### src/rtl/stepper_decoder.sv
// Stepper phase-bus receiver.
// Watches the 4-line one-hot phase bus of a unipolar stepper and rebuilds
// step pulses, direction, a signed position count, lock/error status and a
// moving indicator. The phase bus is asynchronous to clk.
//
// Ports:
//   clk    - system clock, rising edge
//   rst    - synchronous active-high reset
//   fase   - phase lines, legal codes 0001/0010/0100/1000
//   clr    - synchronous clear of pos and err
//   step   - one-cycle pulse per decoded step
//   dir    - direction of last step (1 = 0001->0010->0100->1000->0001)
//   pos    - signed position, two's complement, wraps modulo 2^POS_W
//   locked - decoder holds a valid reference phase
//   err    - sticky protocol-error flag
//   moving - a step was decoded within the last TIMEOUT cycles
module stepper_decoder #(
   parameter int unsigned POS_W   = 16,
   parameter int unsigned TIMEOUT = 1000
) (
   input  logic             clk,
   input  logic             rst,
   input  logic [3:0]       fase,
   input  logic             clr,
   output logic             step,
   output logic             dir,
   output logic [POS_W-1:0] pos,
   output logic             locked,
   output logic             err,
   output logic             moving
);

   localparam int unsigned CNT_W = $clog2(TIMEOUT + 1);
   localparam logic [CNT_W-1:0] TIMEOUT_C = CNT_W'(TIMEOUT);

   typedef enum logic {
      UNLOCKED = 1'b0,
      LOCKED   = 1'b1
   } state_t;

   state_t             state, state_n;
   logic [3:0]         sync1, sync2;
   logic [3:0]         stored, stored_n;
   logic [CNT_W-1:0]   cnt, cnt_n;
   logic               step_n, dir_n, err_n, moving_n;
   logic [POS_W-1:0]   pos_n;
   logic               legal, dec_err, fwd, rev;
   logic [1:0]         delta;

   // One-hot phase code to its index 0..3
   function automatic logic [1:0] ph_idx(input logic [3:0] p);
      return {p[3] | p[2], p[3] | p[1]};
   endfunction

   // Exactly one bit set
   assign legal = (sync2 != 4'b0000) && ((sync2 & (sync2 - 4'd1)) == 4'b0000);
   // Phase advance modulo 4; 2-bit subtraction wraps naturally
   assign delta = ph_idx(sync2) - ph_idx(stored);

   // Next-state and output decode
   always_comb begin
      state_n  = state;
      stored_n = stored;
      step_n   = 1'b0;
      dir_n    = dir;
      pos_n    = pos;
      err_n    = err;
      cnt_n    = cnt;
      moving_n = moving;
      dec_err  = 1'b0;
      fwd      = 1'b0;
      rev      = 1'b0;

      case (state)
         UNLOCKED: begin
            // Idle or startup codes are tolerated while unlocked
            if (legal) begin
               stored_n = sync2;
               state_n  = LOCKED;
            end
         end
         LOCKED: begin
            if (!legal) begin
               dec_err  = 1'b1;
               state_n  = UNLOCKED;
               stored_n = 4'b0000;
            end else begin
               case (delta)
                  2'd1: fwd = 1'b1;
                  2'd3: rev = 1'b1;
                  2'd2: dec_err = 1'b1;
                  default: ;
               endcase
               stored_n = sync2;
            end
         end
         default: state_n = UNLOCKED;
      endcase

      step_n = fwd | rev;
      if (step_n) dir_n = fwd;

      // clr wins over the count; a fresh decode error wins over clr
      if (clr)      pos_n = '0;
      else if (fwd) pos_n = pos + POS_W'(1);
      else if (rev) pos_n = pos - POS_W'(1);

      if (dec_err)  err_n = 1'b1;
      else if (clr) err_n = 1'b0;

      // Stall counter saturates at TIMEOUT, where moving drops
      if (step_n) begin
         cnt_n    = '0;
         moving_n = 1'b1;
      end else begin
         if (cnt < TIMEOUT_C) cnt_n = cnt + CNT_W'(1);
         if (cnt_n >= TIMEOUT_C) moving_n = 1'b0;
      end
   end

   // Synchronizer, state and registered outputs
   always_ff @(posedge clk) begin
      if (rst) begin
         sync1  <= 4'b0000;
         sync2  <= 4'b0000;
         state  <= UNLOCKED;
         stored <= 4'b0000;
         step   <= 1'b0;
         dir    <= 1'b1;
         pos    <= '0;
         locked <= 1'b0;
         err    <= 1'b0;
         moving <= 1'b0;
         cnt    <= '0;
      end else begin
         sync1  <= fase;
         sync2  <= sync1;
         state  <= state_n;
         stored <= stored_n;
         step   <= step_n;
         dir    <= dir_n;
         pos    <= pos_n;
         locked <= (state_n == LOCKED);
         err    <= err_n;
         moving <= moving_n;
         cnt    <= cnt_n;
      end
   end

endmodule
### config.mk
export PLATFORM = asap7
export DESIGN_NAME = stepper_decoder
export DESIGN_NICKNAME = d
export VERILOG_FILES = /design/src/rtl/stepper_decoder.sv
export SDC_FILE = /design/constraint.sdc
export NUM_CORES = 1
export LEC_CHECK = 0
export ABC_AREA = 1
export ABC_CLOCK_PERIOD_IN_PS = 635
export CORE_MARGIN = 1
export CORE_UTILIZATION = 35
export CORNER = BC
export CTS_CLUSTER_DIAMETER = 20
export DETAILED_ROUTE_END_ITERATION = 8
export DONT_BUFFER_PORTS = 1
export PLACE_DENSITY_LB_ADDON = 0.05
export SKIP_LAST_GASP = 1
export SYNTH_ARGS = -nofsm -noshare
export SYNTH_HDL_FRONTEND = slang
export SYNTH_SLANG_ARGS = --single-unit
### constraint.sdc
# times in ps, capacitances in fF
create_clock -name clk -period 635 [get_ports clk]
set_input_delay 127 -clock clk [delete_from_list [all_inputs] [get_ports clk]]
set_output_delay 127 -clock clk [all_outputs]
set_load 2 [all_outputs]
# == After elaboration in Yosys (flattened, before gate mapping) ==
# Cells that the tools add are included.
# totals
out_inout_bits,21
word_cells,57
inputBits,7
ff_bits,43
# classes
muxes,21
n_eq_ne,4
n_addsub,5
n_reduce_logical,8
bitwise_logic,7
order_cmp,2
# op_table
op,count
$mux 16,2
$mux 10,2
$add 16x1->16 const B,1
$sub 16x1->16 const B,1
$mux 1,14
$add 10x1->10 const B,1
$ge 10x10->1 const B,1
$lt 10x10->1 const B,1
$mux 4,2
$pmux 4 s2,1
$reduce_bool 2->1,3
$or 1x1->1,5
$and 4x4->4,1
$eq 2x2->1 const B,2
$logic_not 4->1,1
$reduce_bool 4->1,1
$reduce_or 2->1,2
$sub 4x1->4 const B,1
$eq 2x1->1 const B,1
$ne 2x2->1 const B,1
$sub 2x2->2,1
$logic_and 1x1->1,1
$not 1->1,1

# == Depth between registers and ports, before layout ==
# Gate-level depths: netlist of the first run.
# logic_depth
word_depth,11
ltp_mapped,17
ltp_nobuf,16

# == Worst setup path after synthesis of the first run ==
# OpenSTA, ideal clock, no wires.
# synth_path
path_type,reg2reg
from,register sync2[3]
to,register pos[8]
path_slack_ps,326.9
arrival_ps,295.4
synth_period_minus_slack_ps,308.1
stages_incl_launch_ff,17
cell_sequence,DFFHQNx1 BUFx6f NAND2x2 NOR2x1 INVx1 OAI21x1 NOR2x2 NAND2x2 INVx2 FAx1 INVx1 AOI21x1 AO21x1 AO21x1 XOR2x2 NAND2x1 AOI21x1
# synth_between
elab_chain_len,7
word_cells_on_any_way,18
# synth_rtl
item,line_no,text
"start, declared",42,"logic [3:0] sync1, sync2;"
"start signal, assigned",137,sync2 <= sync1;
$sub 4x1->4 / $or 1x1->1 (equally long branches),"56, 52",
$and 4x4->4 / $sub 2x2->2 (equally long branches),"56, 58",
$logic_not 4->1 / $eq 2x1->1 (equally long branches),"56, 88",
$logic_and 1x1->1 / $mux 1 (equally long branches),"56, 88",
$mux 1 *,83,if (!legal) begin
$mux 1 *,74,case (state)
named net fwd,47,"logic legal, dec_err, fwd, rev;"
$mux 16 / $reduce_bool 2->1 (equally long branches),n/a,
"end signal, assigned",142,pos <= pos_n;
"end, declared",27,"output logic [POS_W-1:0] pos,"
# Mark *: on every way through the listed nets, which the timed path passes. The rest lies on a longest branch.
# A chain may end at the register's enable or synchronous reset.

# == Worst setup path after layout of the first run ==
# layout_path
from,register sync2[1]
to,register pos[10]
# Same word-level chain as after synthesis.

==> impl_metrics.env, run 1 <==
export IMPL_drive_above_1_share_pct=21.54
export IMPL_row_count=41
export IMPL_syn_nets=384
export IMPL_maxCapViolCount=0
export IMPL_crit_required_ps=668
export IMPL_worstReg2RegEnd="pos[10]"
export IMPL_cts_buffers=5
export IMPL_cts_max_path_buffers=2
export IMPL_r2r_start="sync2[1]"
export IMPL_hold_depth=1
export IMPL_tightest_slew_ps=181.4
export IMPL_gp_congestion=0.5495
export IMPL_cp_end_kind="flip-flop"
export IMPL_pre_cts_ws_ps=220.1
export IMPL_totalWireLength_microns=827
export IMPL_ys_ff_latch=42
export IMPL_layout_commonest_cell="INVx1"
export IMPL_cts_tree="built"
export IMPL_max_freq_mhz=2410
export IMPL_skew_ps=2.950
export IMPL_wl_m3_microns=408
export IMPL_multi_input_area_sq_um=28.93
export IMPL_drtPass1Iterations=2
export IMPL_timing_final_crit_share_pct=65.34
export IMPL_clk_pin_slew_ps=20
export IMPL_syn_inst=376
export IMPL_total_power_uw=257.3
export IMPL_grt_first_pass_wirelength_microns=1378
export IMPL_outcome="completed"
export IMPL_avgRoutedWirePerCell_microns=1.806
export IMPL_hold_path_class="flip-flop to flip-flop"
export IMPL_initial_utilization_pct=35.87
export IMPL_htreeDepth=2
export IMPL_coreArea_sq_um=124.9
export IMPL_via_per_inst=6.037
export IMPL_maxSlewHeadroom_pct=43.31
export IMPL_drv_slew=0
export IMPL_yosysWarningCount=1
export IMPL_period_needed_ps=414.9
export IMPL_total_leakage_power_uw=0.03235
export IMPL_hold_viol=0
export IMPL_m4_length_microns=46
export IMPL_rsz0062_at_grt="no"
export IMPL_dieWidth_microns=13.32
export IMPL_final_setup_tns_ps=0
export IMPL_die_area_sq_um=177.3
export IMPL_numPortBuffers=0
export IMPL_hold_buffers=0
export IMPL_worstSetupStartpointType="flip-flop"
export IMPL_cp_max_fo=28
export IMPL_drc_errors=0
export IMPL_ir_drop_mv=2.406
export IMPL_cts_resized_gates=0
export IMPL_detailroute_via_count=2765
export IMPL_path_class="flip-flop to flip-flop"
export IMPL_die_h_microns=13.32
export IMPL_antenna_left=0
export IMPL_regToRegSetupSlack_ps=220
export IMPL_worstHoldStart="sync1[0]"
export IMPL_setup_violations=0
export IMPL_timing_final_ws_setup_ps=220.1
export IMPL_nets=383
export IMPL_cts_setup_buffers=0
export IMPL_clock_latency_ps=45
export IMPL_pin_count=28
export IMPL_postSynth_asyncResetShare_pct=0
export IMPL_area_delta_synth_final_pct=6.246
export IMPL_final_cell_mix="62 x INVx1, 52 x NAND2x1, 42 x DFFHQNx1, 41 x NOR2x1, 32 x AOI21x1"
export IMPL_gr_total_overflow=0
export IMPL_cp_arrival_ps=448
export IMPL_drt_initial_drc_count=44
export IMPL_stdcell_count=458
export IMPL_grt_usage_pct=6.163
export IMPL_grt_pass1_vias=2808
export IMPL_dp_cells=450
export IMPL_ys_flop_type="DFFHQNx1"
export IMPL_diodes=0
export IMPL_ys_types=27
export IMPL_synth_area_sq_um=44.82
export IMPL_p_per_area_mw_per_mm2=5403
export IMPL_grt_start_max_net_pins=29
export IMPL_r2r_cells=15
export IMPL_root_buffer="BUFx4"
export IMPL_wl_m2_microns=346
export IMPL_seqCellArea_sq_um=12.25
export IMPL_syn_area_per_cell_sq_um=0.1192
export IMPL_dp_hpwl_microns=635.8
export IMPL_cts_num_sinks=42
export IMPL_nFillCells=645
export IMPL_min_to="sync2[0]"
export IMPL_startpoint="sync2[1]"
export IMPL_ys_seq_area_share_pct=27.33
layer usage:
metal | vias up | share of wire, % | global-route usage [%]
M4 | 21 | 5.6 | 2.238
M5 | 0 | 3.1 | 1.878
M3 | 75 | 49 | 12.86
M2 | 1494 | 42 | 13.03
M6 | 0 | 0 | 0
M1 | 1175 | - | -
M7 | - | 0 | 0
flip-flops by register name, summed over array words and instances, names as in the netlist:
name / count
cnt: 10
pos: 16
sync2: 4
stored: 3
step: 1
dir: 1
moving: 1
err: 1
sync1: 4
state: 1
report_power, final:
part | switching [uW] | internal (uW) | total, uW | leakage (uW)
sequential | 3.05 | 103 | 106 | 0.00683
combinational | 36.9 | 23.6 | 60.5 | 0.0244
clock | 39.1 | 51.7 | 90.8 | 0.00115
total | 79.0 | 178 | 257 | 0.0323
per-stage QoR:
stage               utilization, %  area, sq um  hold WS [ps]
floorplan                        -        44.82         32.84
global placement             37.09        46.34         32.78
detailed placement           37.09        46.34         32.77
CTS                          38.11        47.62         33.02
global route                 38.11        47.62         34.05
finish                       38.11        47.62         32.85
worst max-delay path, stage by stage (launching register included):
cell and delay [ps]:
DFFHQNx1 59, NAND2x1 24, XOR2x2 25, NAND2x1 11
NOR2x2 39, NAND2x2 66, INVx2 31, FAx1 24
INVx1 14, AOI21x1 18, NAND2x1 10, OAI21x1 20
AOI21x1 16, AOI21x1 13, OAI21x1 13, AOI21x1 10
cell families (layout without fill, tap and decap cells):
kind of cell	after synthesis	after routing	synth area share, %
adder cells (fa/ha/maj)	1	1	0.4554
AND/OR/NAND/NOR	139	139	29.99
AO/OA/AOI/OAI	90	90	22.28
XOR/XNOR	33	33	11.81
buffers and inverters	71	71	8.133
flip-flops	42	42	27.33
cells in the mapped netlist, types with 2 or more instances:
| master | number | area, sq um |
|---|---|---|
| XNOR2x2 | 2 | 0.3208 |
| AO21x1 | 18 | 1.575 |
| NAND2x2 | 4 | 0.5832 |
| NOR2x1 | 41 | 3.587 |
| NAND2x1 | 52 | 4.549 |
| OA211x2 | 2 | 0.2333 |
| AOI21x1 | 32 | 3.732 |
| BUFx2 | 4 | 0.2916 |
| AOI211x1 | 2 | 0.3499 |
| OA21x2 | 12 | 1.225 |
| INVx1 | 62 | 2.712 |
| OAI21x1 | 21 | 2.449 |
| NOR2x2 | 6 | 0.8748 |
| BUFx6f | 4 | 0.5832 |
| DFFHQNx1 | 42 | 12.25 |
| NAND3x1 | 7 | 1.123 |
| NOR3x1 | 2 | 0.3208 |
| AND2x2 | 14 | 1.225 |
| AND3x1 | 11 | 0.9623 |
| XOR2x2 | 31 | 4.972 |
layout make-up:
class                      count  area share (%)
inverter                      63           5.818
clock buffer                   7           2.480
tap                           82           5.021
sequential                    42           25.72
multi-input combinational    263           60.75
clock inverter                 1          0.2143
worst max path at each step:
stage,end,slack (ps),cells after the start
after floorplan,pos[8],327,16
after global placement,pos[6],225,14
after detailed placement,pos[6],220,14
after CTS,pos[10],221,15
after global routing,pos[10],197,15
final,pos[10],220,15
(Power assumes the default switching activity.)
==> run 2, diff against run 1 <==
ABC_AREA = 0   (was 1)
ABC_CLOCK_PERIOD_IN_PS = 360   (was 635)
clock period = 360 ps   (was 635 ps; I/O delays follow)
==> run 2 against run 1 <==
Count of clock-buffer cells in the layout unchanged. Clock power increased by 95%. Register-to-register slack got worse by 210 ps. Critical path type unchanged. Die area decreased by 7.6%. Design area decreased by 5.1%. Sequential power increased by 76%. Worst hold slack got worse by 12 ps. Combinational power increased by 3%.
==> impl_metrics.env, run 2 <==
export IMPL_outcome="completed"
export IMPL_cts_num_sinks=42
export IMPL_clock_latency_ps=45
export IMPL_regMostFlops="pos"
export IMPL_design_area_sq_um=45.21
export IMPL_die_area_sq_um=163.8
export IMPL_worstSetupStartpointType="flip-flop"
export IMPL_grt_usage_pct=6.337
export IMPL_drc_errors=0
export IMPL_via_per_inst=6.737
export IMPL_power_switching_uw=103.6
export IMPL_stdcell_count=419
export IMPL_grt_start_max_net_pins=23
export IMPL_ys_types=42
export IMPL_syn_inst=330
export IMPL_multi_input_area_sq_um=24.90
export IMPL_cts_tree="built"
export IMPL_skew_ps=3.706
export IMPL_ir_drop_mv=2.803
export IMPL_crit_required_ps=397
export IMPL_maxSlewHeadroom_pct=68.04
export IMPL_ys_ff_latch=42
export IMPL_internal_power_uw=321.8
export IMPL_largest_reg_flops=16
export IMPL_power_share_sequential_pct=43.8
export IMPL_postSynth_asyncResetShare_pct=0
export IMPL_nets=348
export IMPL_root_buffer="BUFx4"
export IMPL_drtPass1Iterations=3
export IMPL_setup_violations=0
export IMPL_totalWireLength_microns=819
export IMPL_timing_final_crit_share_pct=96.89
export IMPL_detailroute_via_count=2823
export IMPL_clk_pin_slew_ps=22
export IMPL_grt_pass1_vias=2658
export IMPL_pwr_share_comb_pct=14.6
export IMPL_yosysWarningCount=1
export IMPL_dp_cells=405
export IMPL_hold_buffers=0
export IMPL_drt_initial_drc_count=40
export IMPL_cp_arrival_ps=386
export IMPL_pin_count=28
export IMPL_diodes=0
export IMPL_gr_total_overflow=0
export IMPL_cp_end_kind="flip-flop"
export IMPL_total_leakage_power_uw=0.03233
export IMPL_path_class="flip-flop to flip-flop"
export IMPL_dpl_instance_area_sq_um=42.98
export IMPL_layout_commonest_cell="DFFHQNx1"
export IMPL_syn_nets=338
export IMPL_htreeDepth=2
export IMPL_grt_first_pass_wirelength_microns=1324
export IMPL_switching_share_pct=24.35
export IMPL_synth_top_cell_by_area="DFFHQNx1"
export IMPL_coreArea_sq_um=113.2
export IMPL_reg_largest_list="pos (16), cnt (10)"
export IMPL_cts_max_path_buffers=2
export IMPL_gp_congestion=0.5328
export IMPL_hold_path_class="input port to flip-flop"
export IMPL_period_needed_ps=348.8
export IMPL_dp_hpwl_microns=601.6
export IMPL_tightest_slew_ps=102.3
export IMPL_maxCapViolCount=0
export IMPL_synth_most_common_cell="DFFHQNx1"
export IMPL_cp_max_fo=4
export IMPL_avgRoutedWirePerCell_microns=1.955
export IMPL_hold_viol=0
export IMPL_die_h_microns=12.80
export IMPL_ys_flop_type="DFFHQNx1"
export IMPL_antenna_left=0
export IMPL_synth_area_sq_um=40.81
export IMPL_synthTopCellsByCount="42 x DFFHQNx1, 33 x INVx1, 32 x AND2x2"
export IMPL_synth_top_area_share_pct=30.01
export IMPL_final_cell_mix="38 x DFFHQNx1, 33 x INVx1, 31 x AND2x2, 24 x BUFx3, 19 x OR3x1"
export IMPL_p_clk_share_pct=41.5
export IMPL_row_count=39
export IMPL_cts_buffers=5
export IMPL_numPortBuffers=0
export IMPL_max_freq_mhz=2867
export IMPL_initial_utilization_pct=36.06
export IMPL_nFillCells=578
export IMPL_ys_top_cells_by_area="DFFHQNx1 30%, AND2x2 6.9%, AND4x1 4.8%"
export IMPL_drv_slew=0
export IMPL_drive_above_1_share_pct=37.83
export IMPL_area_delta_synth_final_pct=10.79
export IMPL_dieWidth_microns=12.80
export IMPL_seqCellArea_sq_um=12.31
export IMPL_ys_seq_area_share_pct=30.01
export IMPL_p_per_area_mw_per_mm2=9409
export IMPL_rsz0062_at_grt="no"
export IMPL_syn_area_per_cell_sq_um=0.1237
run 2: changes by cell type after synthesis, sizes merged, moves of 11 or more:
cell / before / now
OR3: 0 / 19
NAND2: 56 / 12
XOR2: 31 / 7
INV: 63 / 35
OR4: 0 / 11
AND4: 1 / 19
BUF: 8 / 25
AND2: 14 / 32
AOI21: 32 / 5
NOR2: 47 / 18
run 2: logic make-up (layout without fill, tap and decap cells):
logic type                 count (synthesis)  after routing  share of synthesized area [%]
buffers and inverters                     60             71                          9.575
AOI/OAI and AO/OA                         60             60                          17.72
xor gates and xnor gates                  17             17                          6.717
adders and majority gates                  1              1                         0.5002
DFF                                       42             42                          30.01
and+or+nand+nor                          150            150                          35.48
run 2: final timing paths:
check,startpoint,endpoint,slack [ps],depth (start not counted)
worst max-delay path,stored[1],pos[14],11,16
worst min-delay path,rst,sync2[0],21,1
worst min register to register,sync1[1],sync2[1],29,1
worst max register to register,stored[1],pos[14],11,16
run 2: power by group through the flow:
stage	Sequential [uW]	Clock (uW)	Combinational, uW
floorplan	191	0	57.8
global placement	194	0	60.4
detailed placement	194	0	60.2
CTS	187	180	60.5
global route	187	185	65.4
finish	187	177	62.2
run 2: what timing repair did:
item	in CTS	in global routing
setup buffers	0	6
gates resized for setup	0	7
setup endpoints to repair	0	4
run 2: critical path: stages, from the launching register on:
cell and delay (ps):
DFFHQNx2 48, BUFx3 20, AND3x1 12, OR5x1 35
INVx1 8, OR4x2 17, INVx4 6, FAx1 19
INVx1 18, BUFx3 17, OR3x1 24, OR3x1 24
OR2x2 20, AO211x2 17, OA33x2 27, OAI21x1 10
AND3x1 19
run 2: cell type report:
type / instances / area share (%)
clock inverter: 1 / 0.1612
multi-input combinational: 228 / 55.08
sequential: 42 / 27.22
clock buffer: 7 / 3.064
inverter: 35 / 3.515
tap: 78 / 5.031
timing repair buffer: 28 / 5.934
run 2: per-layer routing:
metal  routed length, microns  vias to the layer above  track usage (%)  part of all wire (%)
M7                          0                        -                0                     0
M6                          0                        0                0                     0
M1                          -                     1164                -                     -
M4                         60                       14            2.842                   7.3
M3                        400                      100            12.74                    49
M2                        341                     1545            13.80                    42
M5                         17                        0            1.530                   2.1
run 2: stage by stage:
step                      setup slack, ps  hold slack (ps)  utilization (%)  setup TNS [ps]  total power (uW)
after CTS                           3.225            18.85            39.27               0             426.8
after floorplan                    -22.19            32.84                -          -80.19             249.0
final                               11.19            20.99            39.96               0             425.4
after global placement              3.899            32.63            37.98               0             254.0
after detailed placement           0.4427            32.70            37.98               0             253.8
after global routing               0.3379            18.16            39.96               0             437.4
==> run 3, diff against run 2 <==
CORE_MARGIN = 2   (was 1)
GPL_TIMING_DRIVEN = 0   (was unset)
PLACE_DENSITY_LB_ADDON = unset   (was 0.05)
==> run 3 against run 2 <==
Critical path type unchanged. Clock power fell by 32%. Largest cell class unchanged. Total power fell by 13%. Sequential power barely moved. Die area rose by 34%. Maximum frequency fell by 0.85%. Setup slack got worse by 3.0 ps. Design area rose by 0.90%. Global-route usage fell by 1.8 points. Non-clock buffer count rose by 12. Largest power group unchanged. Sequential share of layout area fell by 0.31 points.
==> impl_metrics.env, run 3 (synthesized netlist as in run 2, its figures left out) <==
export IMPL_outcome="completed"
export IMPL_final_cell_mix="40 x DFFHQNx1, 33 x INVx1, 31 x AND2x2, 19 x BUFx2, 19 x OR3x1"
export IMPL_cts_num_sinks=42
export IMPL_postLayoutCoreUtil_pct=40.32
export IMPL_wl_m3_microns=381
export IMPL_gp_congestion=0.5230
export IMPL_crit_top_cell="AND4x2"
export IMPL_numPortBuffers=0
export IMPL_drv_slew=0
export IMPL_nets=360
export IMPL_cp_endpoint="pos[8]"
export IMPL_antenna_left=0
export IMPL_cts_max_path_buffers=2
export IMPL_startpoint="sync2[3]"
export IMPL_stdcell_count=431
export IMPL_wl_m2_microns=328
export IMPL_p_per_area_mw_per_mm2=8155
export IMPL_htreeDepth=2
export IMPL_regToRegSetupSlack_ps=8
export IMPL_detailroute_via_count=2923
export IMPL_worstSetupStartpointType="flip-flop"
export IMPL_critical_path_slowest_cell="DFFHQNx1"
export IMPL_timing_final_ws_setup_ps=8.215
export IMPL_dp_cells=408
export IMPL_drive_above_1_share_pct=39.94
export IMPL_die_area_sq_um=219.0
export IMPL_via_per_inst=6.782
export IMPL_pin_count=28
export IMPL_final_setup_tns_ps=0
export IMPL_maxCapViolCount=0
export IMPL_drc_errors=0
export IMPL_dieWidth_microns=14.80
export IMPL_worstReg2RegEnd="pos[8]"
export IMPL_top_layer_used="M5"
export IMPL_skew_ps=2.770
export IMPL_clock_latency_ps=43
export IMPL_row_count=39
export IMPL_dpl_instance_area_sq_um=43.49
export IMPL_seqCellArea_sq_um=12.28
export IMPL_avgRoutedWirePerCell_microns=1.893
export IMPL_hold_buffers=0
export IMPL_layout_commonest_cell="DFFHQNx1"
export IMPL_setup_violations=0
export IMPL_max_freq_mhz=2843
export IMPL_r2r_cells=15
export IMPL_crit_required_ps=397
export IMPL_hold_path_class="input port to flip-flop"
export IMPL_multi_input_area_sq_um=25.09
export IMPL_die_h_microns=14.80
export IMPL_regMostFlops="pos"
export IMPL_r2r_start="sync2[3]"
export IMPL_drt_initial_drc_count=38
export IMPL_design_area_sq_um=45.62
export IMPL_reg_largest_list="pos (16), cnt (10)"
export IMPL_diodes=0
export IMPL_cp_end_kind="flip-flop"
export IMPL_timing_final_crit_share_pct=97.72
export IMPL_tightest_slew_ps=87.22
export IMPL_cts_buffers=5
export IMPL_hold_viol=0
export IMPL_nFillCells=571
export IMPL_cp_max_fo=5
export IMPL_dp_hpwl_microns=613
export IMPL_cp_arrival_ps=389
export IMPL_cpPeakStageDelay_ps=41
export IMPL_total_leakage_power_uw=0.03250
export IMPL_maxSlewHeadroom_pct=72.75
export IMPL_clk_pin_slew_ps=19
export IMPL_rsz0062_at_grt="no"
export IMPL_grt_first_pass_wirelength_microns=1285
export IMPL_ir_drop_mv=3.110
export IMPL_gr_total_overflow=0
export IMPL_pre_cts_ws_ps=-52.13
export IMPL_largest_reg_flops=16
export IMPL_initial_utilization_pct=36.06
export IMPL_grt_pass1_vias=2669
export IMPL_totalWireLength_microns=816
export IMPL_grt_start_max_net_pins=14
export IMPL_area_delta_synth_final_pct=11.79
export IMPL_grt_usage_pct=4.551
export IMPL_root_buffer="BUFx4"
export IMPL_cts_tree="built"
export IMPL_drtPass1Iterations=3
export IMPL_m4_length_microns=79
export IMPL_period_needed_ps=351.8
export IMPL_path_cells="BUFx6f -> AND3x1 -> AND4x2 -> NOR3x1 -> OR4x2 -> INVx4 -> FAx1 -> INVx1 -> OR4x1 -> OA31x2 -> AND4x2 -> OAI21x1 -> OA211x2 -> XNOR2x2 -> AND2x2"
export IMPL_path_class="flip-flop to flip-flop"
export IMPL_coreArea_sq_um=113.2
-- run 3: changes by cell type in the layout (fill, tap and decap cells not counted), moves of 2 or more --
cell / previous run / this run
BUFx2: 0 / 19
BUFx3: 24 / 18
BUFx24: 2 / 0
DFFHQNx1: 38 / 40
DFFHQNx2: 4 / 2
-- run 3: critical path, delay by kind of cell, from the launching register on --
kind                       cells  cell delay (ps)
buffers and inverters          3               47
adders and majority gates      1               17
xor gates and xnor gates       1               21
DFF                            1               41
AOI/OAI and AO/OA              3               56
and+or+nand+nor                7              162
-- run 3: worst min path at each step --
stage             start  endpoint  slack (ps)  cells past startpoint
3_3_place_gp   sync1[0]  sync2[0]          33                      1
5_1_grt         fase[1]  sync1[1]          24                      1
6_report        fase[3]  sync1[3]          27                      1
2_1_floorplan  sync1[0]  sync2[0]          33                      1
3_5_place_dp   sync1[0]  sync2[0]          33                      1
4_1_cts         fase[1]  sync1[1]          26                      1
-- run 3: cell type report --
class | count | area share [%]
multi-input cells | 228 | 55.00
flip-flops and latches | 42 | 26.91
well taps | 78 | 4.986
plain buffers | 23 | 4.346
inverters | 35 | 3.484
repair buffers | 17 | 3.260
clock buffers | 7 | 1.790
clock inverters | 1 | 0.2237
-- run 3: repair_timing --
item	CTS	global route
gates resized for setup	4	2
setup buffers	10	7
endpoints found under the setup margin	5	4
pin swaps	7	7
-- run 3: per-stage QoR --
stage          hold WS, ps  power (uW)
2_1_floorplan        32.84       249.0
3_3_place_gp         32.95       254.6
3_5_place_dp         33.06       254.9
4_1_cts              26.10       372.9
5_1_grt              24.47       382.7
6_report             26.93       372.0
-- run 3: report_power, final --
group	internal, uW	leakage [uW]	total, uW	switching (uW)
clock	57.9	0.000734	121	62.8
combinational	33.3	0.0248	66.4	33.1
sequential	181	0.00692	185	3.94
-- run 3: routing by layer --
metal  vias up  global-route usage [%]
M7           -                       0
M6           0                       0
M5           0                   1.309
M4          22                   2.065
M3         127                   8.881
M2        1586                   9.920
M1        1188                       -
